**config.mk**
```make
export PLATFORM = asap7
export DESIGN_NAME = inv_shift_rows_ser
export DESIGN_NICKNAME = d
export VERILOG_FILES = /design/src/rtl/inv_shift_rows_ser.sv
export SDC_FILE = /design/constraint.sdc
export NUM_CORES = 1
export LEC_CHECK = 0
export BUFFER_PORTS_ARGS = -buffer_cell BUFx4_ASAP7_75t_R
export CELL_PAD_IN_SITES_DETAIL_PLACEMENT = 0
export CELL_PAD_IN_SITES_GLOBAL_PLACEMENT = 2
export CORE_MARGIN = 3
export CORE_UTILIZATION = 30
export CORNER = TC
export DETAILED_ROUTE_END_ITERATION = 16
export PLACE_DENSITY = 0.66
export SYNTH_ARGS = -nofsm -noshare
export SYNTH_HDL_FRONTEND = slang
export SYNTH_SLANG_ARGS = --single-unit
```
**constraint.sdc**
```tcl
# times in ps, capacitances in fF
create_clock -name clk -period 470 [get_ports clk]
set_input_delay 47 -clock clk [delete_from_list [all_inputs] [get_ports clk]]
set_output_delay 47 -clock clk [all_outputs]
set_load 0.5 [all_outputs]
```
**src/rtl/inv_shift_rows_ser.sv**
```systemverilog
// Byte-serial (Inv)ShiftRows: assembles 16 bytes into a block and presents the
// permuted 128-bit state. A second block can be assembled while the first waits.
module inv_shift_rows_ser #(
  parameter bit INVERT = 1'b1
) (
  input  logic         clk,
  input  logic         n_rst,
  input  logic         flush,
  input  logic [7:0]   in_byte,
  input  logic         in_valid,
  output logic         in_ready,
  output logic [127:0] out_block,
  output logic         out_valid,
  input  logic         out_ready,
  output logic [4:0]   byte_cnt
);

  typedef enum logic {FILL, FULL} state_e;

  state_e       state_q, state_d;
  logic [4:0]   cnt_q, cnt_d;
  logic [127:0] asm_q, asm_d;
  logic [127:0] out_block_q, out_block_d;
  logic         out_valid_q, out_valid_d;

  logic         in_xfer;
  logic         out_xfer;
  logic [127:0] asm_wr;
  int unsigned  wr_idx;

  // Gather form: each output byte (r,c) pulls from column (c -/+ r) mod 4 of row r.
  function automatic logic [127:0] permute(input logic [127:0] s);
    logic [127:0] p;
    int unsigned  src_c;
    p = '0;
    for (int unsigned c = 0; c < 4; c++) begin
      for (int unsigned r = 0; r < 4; r++) begin
        src_c = INVERT ? ((c + 4 - r) % 4) : ((c + r) % 4);
        p[127 - 8*(4*c + r) -: 8] = s[127 - 8*(4*src_c + r) -: 8];
      end
    end
    return p;
  endfunction

  always_comb begin
    state_d     = state_q;
    cnt_d       = cnt_q;
    asm_d       = asm_q;
    out_block_d = out_block_q;
    out_valid_d = out_valid_q;

    in_xfer  = in_valid && (state_q == FILL);
    out_xfer = out_valid_q && out_ready;

    wr_idx = {28'd0, cnt_q[3:0]};
    asm_wr = asm_q;
    asm_wr[127 - 8*wr_idx -: 8] = in_byte;

    if (out_xfer) begin
      out_valid_d = 1'b0;
    end

    if (flush) begin
      state_d     = FILL;
      cnt_d       = '0;
      asm_d       = '0;
      out_valid_d = 1'b0;
    end else begin
      case (state_q)
        FILL: begin
          if (in_xfer) begin
            if (cnt_q == 5'd15) begin
              if (!out_valid_q || out_ready) begin
                out_block_d = permute(asm_wr);
                out_valid_d = 1'b1;
                cnt_d       = '0;
              end else begin
                asm_d   = asm_wr;
                cnt_d   = 5'd16;
                state_d = FULL;
              end
            end else begin
              asm_d = asm_wr;
              cnt_d = cnt_q + 5'd1;
            end
          end
        end
        FULL: begin
          // out_valid is always set here, so out_ready alone marks the transfer.
          if (out_xfer) begin
            out_block_d = permute(asm_q);
            out_valid_d = 1'b1;
            cnt_d       = '0;
            state_d     = FILL;
          end
        end
        default: state_d = FILL;
      endcase
    end
  end

  always_ff @(posedge clk or negedge n_rst) begin
    if (!n_rst) begin
      state_q     <= FILL;
      cnt_q       <= '0;
      asm_q       <= '0;
      out_block_q <= '0;
      out_valid_q <= 1'b0;
    end else begin
      state_q     <= state_d;
      cnt_q       <= cnt_d;
      asm_q       <= asm_d;
      out_block_q <= out_block_d;
      out_valid_q <= out_valid_d;
    end
  end

  assign in_ready  = (state_q == FILL);
  assign byte_cnt  = cnt_q;
  assign out_block = out_block_q;
  assign out_valid = out_valid_q;

endmodule

```
==> results.toml, run 1 <==
[finish]
layout.nets = 1745
final_util_pct = 35.0
final_layout_size_suffix_gt1_share_pct = 31.1
areaGrowthSynthToFinish_pct = 15.1
antenna_cells = 0
layoutNonFillerInstCount = 1990
fillers = 3421

[power_and_ir_drop]
vdd_drop_max_uv = 2210
p_comb_share_pct = 21.1
power.share.sequential_pct = 36.4
switchingPower_w = 0.000395
p_int_w = 0.000831
p_clk_share_pct = 42.5
swShare_pct = 32.2
leakagePower_nw = 183
power_density_nw_per_um2 = 4860

[routing]
drc = 0
wl_m2_mm = 2.52
wl_m4_um = 491
dr.pass1.iters = 4
wl_per_cell_um = 3.12
vias = 15700
routed_wl_mm = 6.22
ant_nets = 0
dr_wl_m3_mm = 2.97
drt_iter0_markers = 367
via_per_inst = 7.91

[die]
fp.coreArea_sq_um = 722
pin_count = 148
die_w_um = 33.0
dieHeight_um = 33.0
rows = 99
initial_utilization_pct = 30.4
dieArea_sq_um = 1090

[clock_network]
htree_levels = 1
path_clk_slew_ps = 18
cts_tree = "done"
clk_latency_ps = 87
cts_sinks = 263
cts_buffers = 17
cts_setup_buffers = 0
clockBufferDepth = 3
cts.root.buffer_cell = "BUFx8"

[setup_path]
arrival_ps = 510
worstPathMaxFanout = 61
startpoint_type = "register"
worst-setup-path-type = "reg -> reg"
endpoint_kind = "register"
cp.required_ps = 534

[sta]
rsz0062_at_grt = "false"
min_period_ps = 446
worst_pin_slew_ps = 352
finalHoldViolations = 0
max_slew_margin_pct = -9.89
period_share_pct = 94.9
finalSetupTns_ps = 0
drv_slew = 24
skew_ps = 7.82
setup_violations = 0
max_freq_mhz = 2240

[synthesis]
ys.flop_type = "DFFASRHQNx1"
synthesis.area_sq_um = 219
syn_inst = 1415
ys_warn_count = 1
synth.avg_cell_area_sq_um = 0.155
synth.distinct_cells = 28
ys_seq_elements = 263
synth_seq_area_share_pct = 45.4
ys_async_sr_fraction_pct = 100

[global_routing]
grt-ovfl-total = 0
track_usage_pct = 6.58
grt_max_degree = 125
grt_pass1_vias = 13700
grt_pass1_wl_mm = 8.99

[placed_design]
port_buffers = 147
dp.cells = 1957
dpl.hpwl_mm = 3.91
gp_congestion = 0.550

[worst_hold_path]
min_path_type = "in -> async"

[status]
violations = "slew limit"
outcome = "complete, but fails checks"

[job]
max_cap_violations = 0
[stage by stage]
step           total power (W)  hold slack, ps  instance area (sq um)  setup slack, ps
2_1_floorplan         0.000627            25.8                    231              176
3_3_place_gp          0.000716            64.0                    245              105
3_5_place_dp          0.000715            63.0                    245             98.9
4_1_cts                0.00124            10.5                    252             88.2
5_1_grt                0.00127            6.78                    253             31.7
6_report               0.00123            6.83                    253             23.8
[area by class of cell]
class,instances,area [sq um],share of cell area [%]
tie cells,263,11.5,4.55
clock inverters,3,0.248,0.0981
multi-input cells,734,95.8,38.0
well taps,248,7.23,2.86
flip-flops and latches,263,99.7,39.5
repair buffers,185,19.9,7.89
inverters,268,11.8,4.66
clock buffers,26,6.34,2.51
[power by group through the flow]
stage | Combinational (W) | Clock, W | Sequential (W)
detailed placement | 0.000259 | 0 | 0.000456
global route | 0.000275 | 0.000549 | 0.000447
finish | 0.000258 | 0.000522 | 0.000446
global placement | 0.000259 | 0 | 0.000457
floorplan | 0.000173 | 0 | 0.000455
CTS | 0.000261 | 0.000532 | 0.000447
[registers in the layout (all words and copies together) (netlist names)]
signal     flops
state_q        1
out_block    128
byte_cnt       5
asm_q        128
out_valid      1
[worst max-delay path: stages (launching register included)]
cell         delay, ps
DFFASRHQNx1         71
BUFx3               62
INVx1               34
AO31x2              36
BUFx6f              30
AO31x2              53
OA21x2              22
[layer usage]
metal,vias to the layer above,share of wire (%),track usage (%)
M1,5441,-,-
M2,9320,41,15.6
M3,842,48,13.0
M4,125,7.9,1.71
M5,2,3.8,1.65
M6,2,0,0
M7,-,0.016,0
[repair_timing]
item,CTS,global route
hold buffers,3,0
setup endpoints to repair,0,0
hold endpoints to repair,67,0
[cell families after synthesis]
kind of cell,after synthesis,synth area share [%]
AND/OR/NAND/NOR,225,10.1
buffers and inverters,417,10.9
flip-flops,263,45.4
other,1,0.0199
AO/OA/AOI/OAI,509,33.6
[path summary, 6_finish.rpt]
path	start	to	slack [ps]	cells past startpoint
worst max-delay path	state_q$_DFF_PN0_	out_block[111]$_DFFE_PN0P_	24	6
worst min-delay path	n_rst	out_block[55]$_DFFE_PN0P_	7	3
worst max register to register	state_q$_DFF_PN0_	out_block[111]$_DFFE_PN0P_	24	6
worst min register to register	asm_q[62]$_DFFE_PN0P_	asm_q[62]$_DFFE_PN0P_	68	2
max in group asynchronous	n_rst	asm_q[27]$_DFFE_PN0P_	399	3
min in group clk	in_byte[7]	asm_q[15]$_DFFE_PN0P_	19	2
[placed cells by master, fill, tap and decap left out, types with 2 or more instances in the layout]
master,count
INVx1,267
OAI22x1,2
OR2x2,3
BUFx2,5
OR4x1,19
OR5x1,9
BUFx8,9
AO21x1,78
OA211x2,2
NAND2x1,5
AND3x1,11
BUFx10,6
DFFASRHQNx1,263
OR3x1,13
BUFx3,19
TIEHIx1,263
OAI21x1,3
AND5x1,45
INVx4,3
AND4x1,38
OA31x2,34
AO32x1,129
NOR2x1,43
AO31x2,127
OA21x2,122
BUFx4,146
AOI21x1,11
BUFx16f,14
AND2x2,38
BUFx6f,11
[cells in the mapped netlist (all sizes together), types with 5 or more instances]
cell type,n,share of area [%]
AOI21,11,0.58
AND2,38,1.5
AO21,78,3.1
OR5,9,0.48
NAND2,5,0.20
INV,268,5.3
AO32,129,6.9
OA31,34,3.4
AND5,45,2.4
AND3,11,0.44
BUF,149,5.5
DFFASRHQN,263,45
OR4,19,0.88
AO31,127,14
AND4,38,1.8
OR3,13,0.52
NOR2,43,1.7
OA21,122,5.7
No activity file was read; power rests on OpenSTA's default activity.
==> run 2: changes to the inputs <==
--- a/config.mk
+++ b/config.mk
@@ -9,10 +9,10 @@
 export CELL_PAD_IN_SITES_DETAIL_PLACEMENT = 0
 export CELL_PAD_IN_SITES_GLOBAL_PLACEMENT = 2
 export CORE_MARGIN = 3
-export CORE_UTILIZATION = 30
+export CORE_UTILIZATION = 46
 export CORNER = TC
 export DETAILED_ROUTE_END_ITERATION = 16
-export PLACE_DENSITY = 0.66
+export PLACE_DENSITY = 0.92
 export SYNTH_ARGS = -nofsm -noshare
 export SYNTH_HDL_FRONTEND = slang
 export SYNTH_SLANG_ARGS = --single-unit
==> run 2 against run 1 <==
Setup slack gained 31 ps; die area decreased by 29%; critical path type unchanged; sequential power about the same; the run now ends clean; global-route usage increased by 1.4 points; clock skew up 1.2 ps; combinational power down 2%; clock power is 2% lower; cell count shrank 4.9%.
==> results.toml, run 2 (synthesis results as in run 1) <==
[setup_path]
startpoint_type = "register"
cp-endpoint = "out_block[79]$_DFFE_PN0P_"
r2r_cells = 6
reg2reg_slack_ps = 55
reg2reg_to = "out_block[79]$_DFFE_PN0P_"
endpoint_kind = "register"
worstPathMaxFanout = 56
regToRegStartpoint = "byte_cnt[0]$_DFFE_PN0P_"
cp.required_ps = 533
worst-setup-path-type = "reg -> reg"
cp-startpoint = "byte_cnt[0]$_DFFE_PN0P_"
arrival_ps = 478

[clock_network]
cts_sinks = 263
path_clk_slew_ps = 17
clockBufferDepth = 3
cts_tree = "done"
cts_setup_buffers = 0
cts.root.buffer_cell = "BUFx8"
cts_resized = 0
htree_levels = 1
clk_latency_ps = 86
cts_buffers = 16

[sta]
finalSetupTns_ps = 0
max_slew_margin_pct = 13.5
max_freq_mhz = 2410
skew_ps = 9.03
period_share_pct = 88.3
min_period_ps = 415
finalHoldViolations = 0
worst_pin_slew_ps = 277
drv_slew = 0
setup_violations = 0
rsz0062_at_grt = "false"

[routing]
via_per_inst = 8.20
ant_nets = 0
wl_m4_um = 586
routed_wl_mm = 5.31
wl_m2_mm = 1.94
drt_iter0_markers = 475
wl_per_cell_um = 2.81
top_layer_used = "M5"
drc = 0
vias = 15500
dr.pass1.iters = 4
dr_wl_m3_mm = 2.62

[die]
dieArea_sq_um = 775
fp.coreArea_sq_um = 471
initial_utilization_pct = 46.6
dieHeight_um = 27.8
die_w_um = 27.8
rows = 80
pin_count = 148

[finish]
antenna_cells = 0
layout.nets = 1736
layout_common_cells = "INVx1, DFFASRHQNx1, TIEHIx1, BUFx4, AO32x1"
areaGrowthSynthToFinish_pct = 13.4
layout_commonest_cell = "INVx1"
final_layout_size_suffix_gt1_share_pct = 30.7
final_util_pct = 52.8

[placed_design]
port_buffers = 147
gp_congestion = 0.571
dpl.hpwl_mm = 3.40

[power_and_ir_drop]
power_w = 0.00121
vdd_drop_max_uv = 3420
power_density_nw_per_um2 = 4850
leakagePower_nw = 181

[status]
outcome = "complete, no violations"

[global_routing]
grt_pass1_vias = 13400
grt_pass1_wl_mm = 7.98
grt_max_degree = 104
track_usage_pct = 7.94
grt-ovfl-total = 0

[job]
max_cap_violations = 0

[worst_hold_path]
min_path_type = "in -> async"
[run 2: cell count changes in the layout (fill, tap and decap cells not counted)]
| cell | change |
|---|---|
| BUFx6f | -2 |
| CKINVDCx5p33 | +1 |
| BUFx8 | -3 |
| BUFx10 | -2 |
| INVx5 | +1 |
| BUFx3 | -2 |
| INVx3 | +1 |
| BUFx2 | -2 |
| INVx4 | -2 |
[run 2: critical path, stage by stage (launching register included)]
cell and delay, ps:
DFFASRHQNx1 98, OR4x1 68, OAI21x1 29, BUFx10 32, BUFx24 41, AO31x2 36
OA21x2 22
[run 2: layout make-up]
| cell class | count | area, sq um |
|---|---|---|
| clock buffer | 23 | 6.05 |
| clock inverter | 4 | 0.569 |
| fill | 2411 | 222 |
| inverter | 268 | 11.8 |
| multi-input combinational | 734 | 95.8 |
| sequential | 263 | 99.7 |
| tap | 160 | 4.67 |
| tie | 263 | 11.5 |
| timing repair buffer | 177 | 18.7 |
[run 2: how the worst min path moves through the flow]
stage / end / depth (start not counted)
finish: out_block[15]$_DFFE_PN0P_ / 3
global placement: out_block[51]$_DFFE_PN0P_ / 1
global route: out_block[15]$_DFFE_PN0P_ / 3
CTS: state_q$_DFF_PN0_ / 3
floorplan: asm_q[0]$_DFFE_PN0P_ / 0
detailed placement: out_block[51]$_DFFE_PN0P_ / 1
[run 2: report_power, final]
part | switching [W] | leakage (nW) | total [W] | internal (W)
Sequential | 0.0000101 | 38.7 | 0.000447 | 0.000437
Clock | 0.000236 | 9.77 | 0.000509 | 0.000273
Combinational | 0.000140 | 132 | 0.000252 | 0.000111
Total | 0.000386 | 181 | 0.00121 | 0.000821
[run 2: repair_timing]
action | in CTS | in global routing
setup endpoints to repair | 0 | 0
hold buffers | 2 | 0
hold endpoints to repair | 23 | 0
[run 2: metal layers]
layer	global-route usage, %	vias up
M2	18.6	8841
M5	1.44	0
M4	2.31	147
M7	0	-
M6	0	0
M3	16.2	1106
M1	-	5422
[run 2: stage by stage]
stage / hold WS [ps] / cells / setup slack, ps / cell area [sq um]
2_1_floorplan: 25.8 / 1677 / 176 / 231
3_3_place_gp: 51.5 / 1862 / 104 / 242
3_5_place_dp: 50.4 / 1862 / 105 / 242
4_1_cts: 2.86 / 1891 / 96.1 / 248
5_1_grt: 5.07 / 1892 / 35.7 / 249
6_report: 1.31 / 1892 / 54.8 / 249
==> run 3: changes to the inputs <==
--- a/config.mk
+++ b/config.mk
@@ -5,11 +5,12 @@
 export SDC_FILE = /design/constraint.sdc
 export NUM_CORES = 1
 export LEC_CHECK = 0
+export ABC_AREA = 1
 export BUFFER_PORTS_ARGS = -buffer_cell BUFx4_ASAP7_75t_R
 export CELL_PAD_IN_SITES_DETAIL_PLACEMENT = 0
 export CELL_PAD_IN_SITES_GLOBAL_PLACEMENT = 2
 export CORE_MARGIN = 3
-export CORE_UTILIZATION = 46
+export CORE_UTILIZATION = 45
 export CORNER = TC
 export DETAILED_ROUTE_END_ITERATION = 16
 export PLACE_DENSITY = 0.92
==> run 3 against run 2 <==
The flow now finishes with violations (slew limit); cell count grew 19%; sequential power decreased by 2%; critical path depth rose by 1; power down 2.8%; die area increased by 9.4%; clock power rose by 3%; fmax fell by 3.6%; largest cell class is now multi-input combinational cells.
==> results.toml, run 3 <==
[setup_path]
cp.required_ps = 542
startpoint_type = "register"
worst-setup-path-type = "reg -> reg"
endpoint_kind = "register"
arrival_ps = 503
worstPathMaxFanout = 58

[sta]
rsz0062_at_grt = "false"
min_period_ps = 431
setup_violations = 0
drv_slew = 48
finalSetupTns_ps = 0
max_freq_mhz = 2320
max_slew_margin_pct = -13.2
finalHoldViolations = 0
period_share_pct = 91.7
worst_pin_slew_ps = 362
skew_ps = 8.09

[synthesis]
yosysTopAreaCellShare_pct = 41.4
ys.flop_type = "DFFASRHQNx1"
synth.avg_cell_area_sq_um = 0.138
ys_seq_elements = 263
syn_inst = 1737
yosysMostFrequentCell = "AOI21x1"
ys_async_sr_fraction_pct = 100
synth_commonest_cells = "AOI21x1, NOR2x1, DFFASRHQNx1, INVx1, AO21x1"
synth_area_leaders = "DFFASRHQNx1, AOI21x1, NOR2x1, AO21x1, OAI21x1"
synth.distinct_cells = 28
synth_seq_area_share_pct = 41.4
synth_area_leader_cell = "DFFASRHQNx1"
synthesis.area_sq_um = 241
ys_warn_count = 1

[status]
violations = "slew limit"
outcome = "complete, but fails checks"

[finish]
layout_commonest_cell = "AOI21x1"
final_layout_size_suffix_gt1_share_pct = 11.7
layoutNonFillerInstCount = 2247
layout.nets = 2082
areaGrowthSynthToFinish_pct = 12.9
antenna_cells = 0
layout_common_cells = "AOI21x1, NOR2x1, DFFASRHQNx1, TIEHIx1, INVx1"

[global_routing]
grt_max_degree = 130
track_usage_pct = 7.97
grt_pass1_wl_mm = 8.82
grt-ovfl-total = 0
grt_pass1_vias = 14700

[clock_network]
cts_buffers = 17
cts_sinks = 263
path_clk_slew_ps = 16
clk_latency_ps = 86
clockBufferDepth = 3
htree_levels = 1
cts_tree = "done"
cts_resized = 0
cts.root.buffer_cell = "BUFx8"

[power_and_ir_drop]
power_density_nw_per_um2 = 4320
leakagePower_nw = 205
vdd_drop_max_uv = 2580

[die]
pin_count = 148
fp.coreArea_sq_um = 523
die_w_um = 29.1
rows = 84
dieArea_sq_um = 848
dieHeight_um = 29.1
initial_utilization_pct = 46.0

[routing]
ant_nets = 0
vias = 16600
drt_iter0_markers = 339
wl_per_cell_um = 2.56
via_per_inst = 7.41
drc = 0
dr.pass1.iters = 3
routed_wl_mm = 5.75

[placed_design]
dpl.hpwl_mm = 3.81
dp.cells = 2209
gp_congestion = 0.552
port_buffers = 147

[job]
max_cap_violations = 0

[worst_hold_path]
min_path_type = "in -> async"
-- run 3: cell count changes in the layout (fill, tap and decap cells not counted), moves of 42 or more --
cell,change
NOR2x1,+284
AND5x1,-45
AO32x1,-129
AO31x2,-127
AO21x1,+100
NOR3x1,+42
OA21x2,-116
OAI21x1,+80
INVx1,-74
AOI21x1,+423
-- run 3: per-stage QoR --
stage / cell area [sq um] / util, % / total power, W / setup slack (ps) / hold WS [ps]
4_1_cts: 270 / 51.6 / 0.00118 / 81.3 / 3.97
3_5_place_dp: 263 / 50.3 / 0.000660 / 84.8 / 67.2
3_3_place_gp: 263 / 50.3 / 0.000659 / 89.3 / 66.8
2_1_floorplan: 252 / - / 0.000598 / 191 / 25.8
6_report: 272 / 51.9 / 0.00117 / 39.2 / 5.45
5_1_grt: 272 / 51.9 / 0.00121 / 49.2 / 7.41
-- run 3: layout make-up --
cell class	instances	area (sq um)
inverter	199	8.84
tie	263	11.5
fill	2748	251
timing repair buffer	190	21.5
clock buffer	26	6.37
multi-input combinational	1135	119
clock inverter	3	0.233
sequential	263	99.7
tap	168	4.90
-- run 3: final timing paths --
path / start / end / slack [ps] / cells past startpoint
max: byte_cnt[0]$_DFFE_PN0P_ / out_block[87]$_DFFE_PN0P_ / 39 / 7
min: n_rst / asm_q[88]$_DFFE_PN0P_ / 5 / 3
max reg2reg: byte_cnt[0]$_DFFE_PN0P_ / out_block[87]$_DFFE_PN0P_ / 39 / 7
min reg2reg: out_block[102]$_DFFE_PN0P_ / out_block[102]$_DFFE_PN0P_ / 66 / 3
max in group asynchronous: n_rst / out_block[20]$_DFFE_PN0P_ / 290 / 4
min in group clk: out_ready / byte_cnt[4]$_DFFE_PN0P_ / 12 / 4
-- run 3: power breakdown --
part | switching (W) | leakage, nW | internal (W) | total [W]
Sequential | 0.0000120 | 39.2 | 0.000428 | 0.000440
Clock | 0.000240 | 9.98 | 0.000283 | 0.000523
Combinational | 0.000141 | 156 | 0.0000703 | 0.000211
Total | 0.000393 | 205 | 0.000781 | 0.00117
-- run 3: worst max-delay path, cell delays in order, from the launching register on --
cell and delay, ps:
DFFASRHQNx1 116, NOR2x2 38, NAND3x2 26, OAI21x1 18
BUFx10 35, BUFx24 49, AOI21x1 37, AOI21x1 14
-- run 3: cells by family (layout without fill, tap and decap cells) --
logic type             Yosys count  in the layout  share of synthesized area [%]
buffers and inverters          338            418                           9.24
flip-flops                     263            263                           41.4
AO/OA/AOI/OAI                  703            703                           31.9
other                            1            263                         0.0182
AND/OR/NAND/NOR                432            432                           17.4
-- run 3: what timing repair did --
item	CTS	global route
hold buffers	5	0
setup buffers	0	0
endpoints found under the hold margin	93	0
-- run 3: routing by layer --
metal	wire length, um	vias to the layer above	global-route usage, %
M1	-	6036	-
M7	0	-	0
M2	2190	9629	18.8
M6	0	0	0
M5	157	2	1.51
M4	559	120	2.28
M3	2830	855	16.0
